[config.mk]
export PLATFORM = ihp-sg13g2
export DESIGN_NAME = canon_sequencer
export DESIGN_NICKNAME = d
export VERILOG_FILES = /design/src/rtl/canon_sequencer.sv
export SDC_FILE = /design/constraint.sdc
export NUM_CORES = 1
export LEC_CHECK = 0
export CAP_MARGIN = 10
export CORE_MARGIN = 24
export CORE_UTILIZATION = 60
export CTS_CLUSTER_SIZE = 4
export DETAILED_ROUTE_END_ITERATION = 12
export DONT_BUFFER_PORTS = 1
export GPL_ROUTABILITY_DRIVEN = 0
export PLACE_DENSITY = 0.8
export SETUP_SLACK_MARGIN = 0.2
export SYNTH_ARGS = -nofsm -noshare
export SYNTH_HDL_FRONTEND = slang
export SYNTH_SLANG_ARGS = --single-unit
[constraint.sdc]
create_clock -name clk -period 3 [get_ports clk]
set_input_delay 0.6 -clock clk [delete_from_list [all_inputs] [get_ports clk]]
set_output_delay 0.6 -clock clk [all_outputs]
set_load 0.05 [all_outputs]
[src/rtl/canon_sequencer.sv]
// canon_sequencer: two-voice step sequencer that plays note pairs from a
// step RAM, decoding each note into a PWM divider and a gated voice enable.
module canon_sequencer #(
  parameter int SEQ_LEN = 32
) (
  input  logic        clk,
  input  logic        rst,
  input  logic        start,
  input  logic        stop,
  input  logic        loop_en,
  input  logic [4:0]  last_step,
  input  logic [23:0] tempo_div,
  input  logic [23:0] gap_len,
  input  logic        wr_en,
  input  logic [4:0]  wr_addr,
  input  logic [5:0]  wr_note1,
  input  logic [5:0]  wr_note2,
  output logic [11:0] divider1,
  output logic [11:0] divider2,
  output logic        gate1,
  output logic        gate2,
  output logic [4:0]  step,
  output logic        playing,
  output logic        step_tick
);

  typedef enum logic [1:0] {
    IDLE,
    FETCH,
    PLAY
  } state_t;

  localparam logic [4:0] LAST_IDX = 5'(SEQ_LEN - 1);

  state_t      state, state_d;
  logic [4:0]  step_d;
  logic [23:0] cnt, cnt_d;
  logic [11:0] div1_d, div2_d;
  logic        act1, act2, act1_d, act2_d;
  logic        gate1_d, gate2_d, tick_d, playing_d;

  logic [11:0] mem [SEQ_LEN];
  logic [11:0] rd;
  logic [12:0] dec1, dec2;
  logic [4:0]  last_eff, step_inc;

  // {non_rest, divider}; divider is only meaningful when non_rest is set
  function automatic logic [12:0] decode(input logic [5:0] n);
    logic [5:0]  idx;
    logic [5:0]  oct;
    logic [3:0]  semi;
    logic [11:0] base;
    logic [12:0] res;
    idx  = n - 6'd1;
    oct  = idx / 6'd12;
    semi = 4'(idx % 6'd12);
    case (semi)
      4'd0:    base = 12'd93;
      4'd1:    base = 12'd88;
      4'd2:    base = 12'd83;
      4'd3:    base = 12'd79;
      4'd4:    base = 12'd74;
      4'd5:    base = 12'd70;
      4'd6:    base = 12'd66;
      4'd7:    base = 12'd62;
      4'd8:    base = 12'd59;
      4'd9:    base = 12'd56;
      4'd10:   base = 12'd52;
      4'd11:   base = 12'd49;
      default: base = 12'd0;
    endcase
    res = 13'd0;
    if (n != 6'd0 && n <= 6'd60) begin
      res[11:0] = (base << (3'd4 - oct[2:0])) - 12'd1;
      res[12]   = 1'b1;
    end
    return res;
  endfunction

  always_ff @(posedge clk) begin
    if (!rst && wr_en && {27'd0, wr_addr} < 32'(SEQ_LEN))
      mem[wr_addr] <= {wr_note1, wr_note2};
  end

  // write-first bypass so a same-cycle write reaches the fetch
  assign rd = (wr_en && wr_addr == step) ?
              {wr_note1, wr_note2} : mem[step];

  assign dec1 = decode(rd[11:6]);
  assign dec2 = decode(rd[5:0]);

  assign last_eff = ({27'd0, last_step} >= 32'(SEQ_LEN)) ?
                    LAST_IDX : last_step;
  assign step_inc = (step >= LAST_IDX) ? 5'd0 : step + 5'd1;

  always_comb begin
    state_d = state;
    step_d  = step;
    cnt_d   = cnt;
    div1_d  = divider1;
    div2_d  = divider2;
    act1_d  = act1;
    act2_d  = act2;
    if (stop) begin
      state_d = IDLE;
    end else begin
      unique case (state)
        IDLE: begin
          if (start) begin
            state_d = FETCH;
            step_d  = 5'd0;
          end
        end
        FETCH: begin
          state_d = PLAY;
          cnt_d   = tempo_div;
          act1_d  = dec1[12];
          act2_d  = dec2[12];
          if (dec1[12]) div1_d = dec1[11:0];
          if (dec2[12]) div2_d = dec2[11:0];
        end
        PLAY: begin
          if (cnt != 24'd0) begin
            cnt_d = cnt - 24'd1;
          end else if (step == last_eff && !loop_en) begin
            state_d = IDLE;
          end else begin
            state_d = FETCH;
            step_d  = (step == last_eff) ? 5'd0 : step_inc;
          end
        end
        default: state_d = IDLE;
      endcase
    end
    gate1_d   = (state_d == PLAY) && act1_d && (cnt_d > gap_len);
    gate2_d   = (state_d == PLAY) && act2_d && (cnt_d > gap_len);
    tick_d    = (state == FETCH) && !stop;
    playing_d = (state_d != IDLE);
  end

  always_ff @(posedge clk) begin
    if (rst) begin
      state     <= IDLE;
      step      <= 5'd0;
      cnt       <= 24'd0;
      divider1  <= 12'd0;
      divider2  <= 12'd0;
      act1      <= 1'b0;
      act2      <= 1'b0;
      gate1     <= 1'b0;
      gate2     <= 1'b0;
      playing   <= 1'b0;
      step_tick <= 1'b0;
    end else begin
      state     <= state_d;
      step      <= step_d;
      cnt       <= cnt_d;
      divider1  <= div1_d;
      divider2  <= div2_d;
      act1      <= act1_d;
      act2      <= act2_d;
      gate1     <= gate1_d;
      gate2     <= gate2_d;
      playing   <= playing_d;
      step_tick <= tick_d;
    end
  end

endmodule

==> impl_metrics.json, run 1 <==
{
  "dp_cells": 2438,
  "layout_common_cells": "448 x tiehi, 446 x dfrbpq_1, 428 x mux2_1",
  "cp.buffers_inverters": 3,
  "holdCritStartpoint": "rst",
  "taps": 0,
  "root_buffer": "buf_8",
  "status": "finished with violations",
  "fin_util": 0.722,
  "hp-class": "primary input to flip-flop",
  "max_slew_margin": 0.738,
  "fmaxAchievable_mhz": 375,
  "p_leak_nw": 1720,
  "final_hold_viol_count": 0,
  "fp.dieH_um": 319,
  "synth_area_leaders": "dfrbpq_1 50%, mux2_1 18%, mux4_1 9.6%",
  "boundaryPins": 109,
  "nets": 2650,
  "worst_ep_required_time_ns": 3.28,
  "overflow": 0,
  "die_area_mm2": 0.102,
  "cts_tree": "done",
  "max_cap_violations": 0,
  "grt_pass1_wl_um": 134000,
  "rsz0062_at_grt": "yes",
  "pre_cts_ws_ns": 0.187,
  "ir_drop_mv": 9.38,
  "ys.flop_type": "dfrbpq_1",
  "routed_via_density": 6.76,
  "drive_gt1_frac": 0.0840,
  "cts_max_level": 4,
  "layout_commonest_cell": "tiehi",
  "seqPwrFrac": 0.478,
  "fillers": 2723,
  "p_switching_w": 0.00345,
  "ys.warnings.count": 1,
  "setup_violations": 0,
  "start_util": 0.606,
  "tightest_slew_ns": 0.658,
  "grt_pass1_vias": 17516,
  "tns_ns": 0,
  "dr_wl_metal3_um": 37400,
  "dp_hpwl_um": 62500,
  "p_int_w": 0.0161,
  "portBuffers": 0,
  "core-area_mm2": 0.0727,
  "power_w": 0.0195,
  "ys_ff_latch": 448,
  "cts_buffers": 129,
  "rows": 71,
  "crit_chain": "buf_2 > buf_1 > nor2_1 > nand3_1 > nand4_1 > nand2_1 > buf_1 > nor2_1 > a22oi_1 > o21ai_1 > a221oi_1 > and3_1 > nor4_1",
  "grtUsageTotal": 0.112,
  "drtAntennaViolNets": 0,
  "die_x_um": 319,
  "violations": "max-fanout violations",
  "drv_fanout": 1,
  "period_share": 0.888,
  "setup_slack_ns": 0.336,
  "critPathSlowestCell": "nand3_1",
  "crit_family": "simple AND/OR/NAND/NOR gates",
  "startpoint_type": "flip-flop",
  "pwr-share-clk": 0.436,
  "crit_type": "flip-flop to flip-flop",
  "finalClockSkew_ns": 0.0116,
  "synth_area_leader_cell": "dfrbpq_1",
  "crit_path_max_fanout": 8,
  "drtPass1Iterations": 5,
  "power.share.switching": 0.177,
  "grt_max_degree": 47,
  "synth.avg_cell_area_um2": 21.6,
  "clkSinkCount": 448,
  "combPwrFrac": 0.086,
  "netlist_area_mm2": 0.0440,
  "drt_iter0_drc": 1305,
  "clk_latency_ns": 0.42,
  "finalCriticalPeriod_ns": 2.66,
  "instances_no_fill": 2572,
  "slowest_delay_ns": 0.32,
  "clk_pin_slew_ns": 0.02,
  "multiInputGateArea_mm2": 0.0194,
  "diodes": 0,
  "areaGrowthSynthToFinish_pct": 19.2,
  "drc_errors": 0,
  "maxSlewViolCount": 0,
  "synth_top_area_share": 0.499,
  "syn_inst": 2041,
  "routed_wl_um": 88500,
  "wl_metal2_um": 46300,
  "yosys.cell_types.count": 42,
  "arrival_ns": 2.94,
  "via_count": 17395,
  "clockBufferDepth": 3,
  "synth-seq-area-share": 0.499,
  "pwr_density_cell_mw_per_mm2": 372,
  "wl_per_cell_um": 34.4,
  "antenna_found_initial": 0,
  "seq_area_mm2": 0.0220,
  "metal4_length_um": 4740,
  "cp-end-kind": "flip-flop"
}
[worst register-to-register path, delay by kind of cell, from the launching register on]
kind | cells | stage delay, ns
AO/OA/AOI/OAI | 3 | 0.35
flip-flops | 1 | 0.31
AND/OR/NAND/NOR | 7 | 1.36
buffers and inverters | 3 | 0.50
[layout make-up]
cell class                 instances  share of cell area
sequential                       448               0.418
clock buffer                     129               0.111
tie                              450              0.0622
inverter                          32             0.00342
multi-input combinational       1305               0.369
timing repair buffer             208              0.0358
[power groups by stage]
stage	Combinational [W]	Sequential (W)	Clock, W
after floorplan	0.00140	0.00925	0
after global placement	0.00157	0.00933	0
after detailed placement	0.00161	0.00936	0
after CTS	0.00163	0.00932	0.00852
after global routing	0.00181	0.00937	0.00877
final	0.00168	0.00933	0.00851
[flip-flops by register name, indices dropped and copies added (netlist names), named ones only]
| register | count |
|---|---|
| step | 5 |
| act1 | 1 |
| divider2 | 11 |
| step_tick | 1 |
| playing | 1 |
| cnt | 24 |
| mem | 384 |
| state | 2 |
| divider1 | 11 |
| gate2 | 1 |
| act2 | 1 |
| gate1 | 1 |
[cell families (layout without fill, tap and decap cells)]
family          after synthesis  count (layout)  share of synthesized area
flops                       448             448                      0.499
xor+xnor                     31              31                     0.0102
compound gates              222             222                     0.0527
mux                         540             540                      0.273
other cells                   2             450                   0.000330
buf+inv                     286             369                     0.0616
simple gates                512             512                      0.104
[cell usage after synthesis, types with 20 or more instances]
cell / number
a21oi_1: 57
a221oi_1: 29
a22oi_1: 41
and2_1: 32
buf_1: 146
buf_2: 57
buf_4: 27
buf_8: 24
dfrbpq_1: 448
inv_1: 31
mux2_1: 428
mux4_1: 111
nand2_1: 86
nand2b_1: 33
nand3_1: 41
nand4_1: 23
nor2_1: 155
nor3_1: 31
nor4_1: 28
o21ai_1: 77
xnor2_1: 20
[what timing repair did]
item,CTS,global route
endpoints found under the setup margin,4,13
endpoints found under the hold margin,0,0
gates resized for setup,1,10
pin swaps,0,1
setup buffers,0,5
hold buffers,0,0
[metal layers]
metal | share of wire | vias to the layer above | track usage
Metal1 | - | 8433 | -
Metal2 | 0.52 | 8247 | 0.284
Metal3 | 0.42 | 708 | 0.170
Metal4 | 0.054 | 7 | 0.00369
Metal5 | 0.00035 | - | 0
[path summary, 6_finish.rpt]
| check | cells after the start | endpoint | slack (ns) |
|---|---|---|---|
| worst min-delay path | 1 | cnt[16] | 0.25 |
| worst min register to register | 2 | act1 | 0.31 |
| worst max register to register | 13 | divider1[5] | 0.34 |
| worst max-delay path | 13 | divider1[5] | 0.34 |
[per-stage QoR]
step	cell area [µm²]	hold WS [ns]
6_report	52500	0.246
5_1_grt	52500	0.213
4_1_cts	52400	0.223
3_5_place_dp	46600	0.309
3_3_place_gp	46600	0.297
2_1_floorplan	47300	0.283
Power figures use the tool's default switching activity.
==> run 2: changes to the inputs <==
CORE_MARGIN = not set   (was 24)
==> run 2 against run 1 <==
  * The flow still finishes with violations (max-fanout violations)
  * Global-route usage rose by 1.1 points
  * Hold slack lost 0.0010 ns
  * Sequential power barely moved
  * Largest power group unchanged
  * Highest routed layer unchanged
==> impl_metrics.json, run 2 (synthesized netlist as in run 1, its figures left out) <==
{
  "antenna_found_initial": 0,
  "clk_latency_ns": 0.42,
  "via_count": 17544,
  "drv_fanout": 1,
  "drt_iter0_drc": 1351,
  "cts_max_level": 4,
  "clockBufferDepth": 3,
  "rows": 71,
  "boundaryPins": 109,
  "fp.dieH_um": 306,
  "cts_tree": "done",
  "holdBufCountCts": 0,
  "arrival_ns": 3.03,
  "r2r_cells": 14,
  "fin_util": 0.720,
  "rsz0062_at_grt": "yes",
  "ir_drop_mv": 5.23,
  "place_area_mm2": 0.0464,
  "setup_slack_ns": 0.261,
  "grtUsageTotal": 0.123,
  "portBuffers": 0,
  "largest_register_ffs": 384,
  "drive_gt1_frac": 0.0769,
  "max_slew_margin": 0.781,
  "setup_violations": 0,
  "drtPass1Iterations": 5,
  "p_leak_nw": 1710,
  "reg2reg_to": "divider1[5]",
  "dp_hpwl_um": 62500,
  "violations": "max-fanout violations",
  "status": "finished with violations",
  "period_share": 0.913,
  "regMostFlops": "mem",
  "die_area_mm2": 0.0936,
  "worst_ep_required_time_ns": 3.30,
  "drc_errors": 0,
  "hp-class": "primary input to flip-flop",
  "overflow": 0,
  "diodes": 0,
  "final_hold_viol_count": 0,
  "taps": 0,
  "die_x_um": 306,
  "hold_depth": 1,
  "finalCriticalPeriod_ns": 2.74,
  "pwr_density_cell_mw_per_mm2": 374,
  "finalClockSkew_ns": 0.0162,
  "final_area_mm2": 0.0522,
  "grt_pass1_wl_um": 134000,
  "maxSlewViolCount": 0,
  "fmaxAchievable_mhz": 365,
  "clk_pin_slew_ns": 0.02,
  "startpoint_type": "flip-flop",
  "routed_wl_um": 89900,
  "max_cap_violations": 0,
  "cts_buffers": 129,
  "cp-end-kind": "flip-flop",
  "crit_type": "flip-flop to flip-flop",
  "routed_via_density": 6.85,
  "layout_commonest_cell": "tiehi",
  "holdPathEnd": "cnt[22]",
  "clkSinkCount": 448,
  "grt_pass1_vias": 17747,
  "wl_per_cell_um": 35.1,
  "pre_cts_ws_ns": 0.202,
  "drtAntennaViolNets": 0,
  "holdCritStartpoint": "rst",
  "areaGrowthSynthToFinish_pct": 18.6,
  "reg_top3": "mem x384, cnt x24",
  "grt_max_degree": 47,
  "tightest_slew_ns": 0.550,
  "crit_path_max_fanout": 8,
  "tns_ns": 0,
  "core-area_mm2": 0.0725,
  "nets": 2640,
  "rrSetupSlack_ns": 0.26,
  "start_util": 0.607,
  "root_buffer": "buf_8",
  "layout_common_cells": "448 x tiehi, 447 x dfrbpq_1, 428 x mux2_1"
}
## run 2: changes by cell type in the layout (fill, tap and decap cells not counted), moves of 2 or more
cell / before / now
buf_8: 15 / 6
buf_1: 151 / 156
buf_2: 32 / 27
inv_1: 29 / 31
inv_2: 3 / 1
## run 2: worst max-delay path by stage
stage,cells past startpoint,endpoint,slack (ns),startpoint
4_1_cts,16,divider1[5],0.27,flip-flop
5_1_grt,16,divider1[5],0.18,flip-flop
6_report,14,divider1[5],0.26,flip-flop
2_1_floorplan,16,divider1[5],0.67,wr_addr[4]
3_3_place_gp,12,divider1[5],0.28,wr_addr[4]
3_5_place_dp,13,divider1[5],0.20,wr_addr[3]
## run 2: area by class of cell
class | instances | area [µm²]
clock buffers | 129 | 5830
fillers | 2780 | 20300
inverters | 32 | 176
multi-input cells | 1305 | 19400
flip-flops and latches | 448 | 21900
tie cells | 450 | 3270
repair buffers | 198 | 1640
## run 2: critical path: stages (launching register included)
cell and delay, ns:
dfrbpq_2 0.26, buf_2 0.22, buf_1 0.25, mux2_1 0.24, mux4_1 0.24, or2_1 0.12, o21ai_1 0.13, buf_1 0.25
buf_1 0.22, nand2_1 0.12, a21o_1 0.15, nand4_1 0.07, nand2_1 0.08, nor4_1 0.17, nor4_1 0.10
## run 2: repair_timing
| item | in CTS | in global routing |
|---|---|---|
| setup endpoints to repair | 0 | 13 |
| gates resized for setup | 0 | 3 |
| setup buffers | 0 | 0 |
## run 2: power breakdown
group / internal, W / switching [W]
Sequential: 0.00903 / 0.000293
Combinational: 0.000833 / 0.000848
Clock: 0.00618 / 0.00236
Total: 0.0161 / 0.00351
## run 2: through the flow
stage	cells	power [W]	hold slack, ns
3_5_place_dp	2433	0.0110	0.308
5_1_grt	2562	0.0200	0.231
2_1_floorplan	2489	0.0106	0.283
4_1_cts	2562	0.0195	0.232
6_report	2562	0.0196	0.245
3_3_place_gp	2433	0.0109	0.305
## run 2: per-layer routing
layer	wire length, µm	global-route usage	up-vias
Metal5	84	0	-
Metal4	4570	0.00559	18
Metal3	37200	0.183	721
Metal2	48000	0.316	8400
Metal1	-	-	8405
==> run 3: changes to the inputs <==
REMOVE_ABC_BUFFERS = 1   (was not set)
==> run 3 against run 2 <==
  * The run still ends with max-fanout violations unresolved
  * Combinational power about the same
  * Power down 0.14%
  * Global-route usage increased by 0.18 points
  * Non-clock buffer count grew 9
  * Worst setup slack better by 0.052 ns
  * Highest routed layer unchanged
==> impl_metrics.json, run 3 (synthesized netlist as in run 1, its figures left out) <==
{
  "status": "finished with violations",
  "violations": "max-fanout violations",
  "drtPass1Iterations": 5,
  "diodes": 0,
  "slowest_delay_ns": 0.28,
  "dp_hpwl_um": 63400,
  "crit_type": "flip-flop to flip-flop",
  "clk_latency_ns": 0.42,
  "power.share.switching": 0.177,
  "hp-class": "primary input to flip-flop",
  "p_switching_w": 0.00346,
  "rows": 71,
  "overflow": 0,
  "cts_tree": "done",
  "fin_util": 0.724,
  "final_area_mm2": 0.0525,
  "cp-end-kind": "flip-flop",
  "tightest_slew_ns": 0.535,
  "via_count": 17393,
  "drt_iter0_drc": 1254,
  "p_leak_nw": 1700,
  "critPathSlowestCell": "mux4_1",
  "arrival_ns": 2.98,
  "drc_errors": 0,
  "rsz0062_at_grt": "yes",
  "root_buffer": "buf_8",
  "taps": 0,
  "largest_register_ffs": 384,
  "wl_per_cell_um": 35.1,
  "start_util": 0.607,
  "final_hold_viol_count": 0,
  "layout_commonest_cell": "tiehi",
  "setup_violations": 0,
  "antenna_found_initial": 0,
  "startpoint_type": "flip-flop",
  "crit_family": "simple AND/OR/NAND/NOR gates",
  "period_share": 0.896,
  "crit_chain": "buf_8 > buf_2 > mux4_1 > nand2b_1 > nand3_1 > nand4_1 > and2_1 > buf_1 > nor2_1 > o21ai_1 > and4_1 > nand4_1 > nor4_1 > nor4_1",
  "max_slew_margin": 0.787,
  "routed_wl_um": 90200,
  "routed_via_density": 6.77,
  "worst_ep_required_time_ns": 3.29,
  "reg_top3": "mem x384, cnt x24",
  "pwr-share-clk": 0.436,
  "combPwrFrac": 0.086,
  "cts_max_level": 4,
  "nets": 2649,
  "seq_area_mm2": 0.0219,
  "clockBufferDepth": 3,
  "cp.buffers_inverters": 3,
  "drv_fanout": 1,
  "fp.dieH_um": 306,
  "regMostFlops": "mem",
  "seqPwrFrac": 0.478,
  "grt_pass1_vias": 17907,
  "areaGrowthSynthToFinish_pct": 19.2,
  "place_area_mm2": 0.0466,
  "crit_path_max_fanout": 8,
  "p_int_w": 0.0161,
  "die_x_um": 306,
  "multiInputGateArea_mm2": 0.0194,
  "fillers": 2782,
  "ir_drop_mv": 7.08,
  "tns_ns": 0,
  "fmaxAchievable_mhz": 372,
  "cts_buffers": 129,
  "boundaryPins": 109,
  "maxSlewViolCount": 0,
  "finalCriticalPeriod_ns": 2.69,
  "drtAntennaViolNets": 0,
  "max_cap_violations": 0,
  "grtUsageTotal": 0.124,
  "grt_pass1_wl_um": 137000,
  "core-area_mm2": 0.0725,
  "drive_gt1_frac": 0.0852,
  "die_area_mm2": 0.0936,
  "pwr_density_cell_mw_per_mm2": 372,
  "portBuffers": 0,
  "clk_pin_slew_ns": 0.02,
  "grt_max_degree": 47,
  "finalClockSkew_ns": 0.00965,
  "layout_common_cells": "448 x tiehi, 447 x dfrbpq_1, 428 x mux2_1",
  "clkSinkCount": 448
}
## run 3: cell types whose count changed in the layout (fill, tap and decap cells not counted)
cell,delta
buf_1,-12
buf_2,+12
buf_8,+11
buf_4,-2
nor3_1,-1
nor3_2,+1
## run 3: power groups by stage
| stage | combinational, W | clock, W | sequential, W |
|---|---|---|---|
| 3_3_place_gp | 0.00156 | 0 | 0.00933 |
| 4_1_cts | 0.00164 | 0.00853 | 0.00932 |
| 3_5_place_dp | 0.00161 | 0 | 0.00936 |
| 6_report | 0.00169 | 0.00851 | 0.00933 |
| 5_1_grt | 0.00183 | 0.00879 | 0.00937 |
| 2_1_floorplan | 0.00126 | 0 | 0.00927 |
## run 3: metal layers
metal,up-vias,routed length [µm],track usage
Metal1,8413,-,-
Metal2,8257,46600,0.312
Metal3,717,38800,0.191
Metal4,6,4840,0.00736
Metal5,-,49,0
## run 3: layout make-up
cell class	count	area share
flip-flops and latches	448	0.418
multi-input cells	1305	0.369
clock buffers	129	0.111
tie cells	450	0.0622
repair buffers	207	0.0361
inverters	32	0.00335
## run 3: timing repair
action	CTS	global route
setup buffers	0	1
hold buffers	0	0
resized for setup	0	7
endpoints found under the setup margin	0	17
## run 3: per-stage QoR
stage	hold WS, ns	worst slack (ns)	power [W]	cells
after global placement	0.297	0.206	0.0109	2441
after floorplan	0.276	-2.05	0.0105	2235
final	0.245	0.313	0.0195	2571
after global routing	0.213	0.142	0.0200	2571
after detailed placement	0.295	0.176	0.0110	2441
after CTS	0.229	0.310	0.0195	2570
## run 3: worst paths after layout
kind / cells past startpoint / startpoint / slack [ns] / to
worst max-delay path: 14 / flip-flop / 0.31 / divider1[5]
worst min register to register: 2 / act1 / 0.31 / act1
worst min-delay path: 1 / rst / 0.24 / divider2[4]
worst max register to register: 14 / flip-flop / 0.31 / divider1[5]
## run 3: worst register-to-register path: stages (launching register included)
cell      delay [ns]
dfrbpq_1        0.24
buf_8           0.14
buf_2           0.20
mux4_1          0.28
nand2b_1        0.06
nand3_1         0.19
nand4_1         0.18
and2_1          0.20
buf_1           0.19
nor2_1          0.15
o21ai_1         0.12
and4_1          0.17
nand4_1         0.15
nor4_1          0.21
nor4_1          0.08
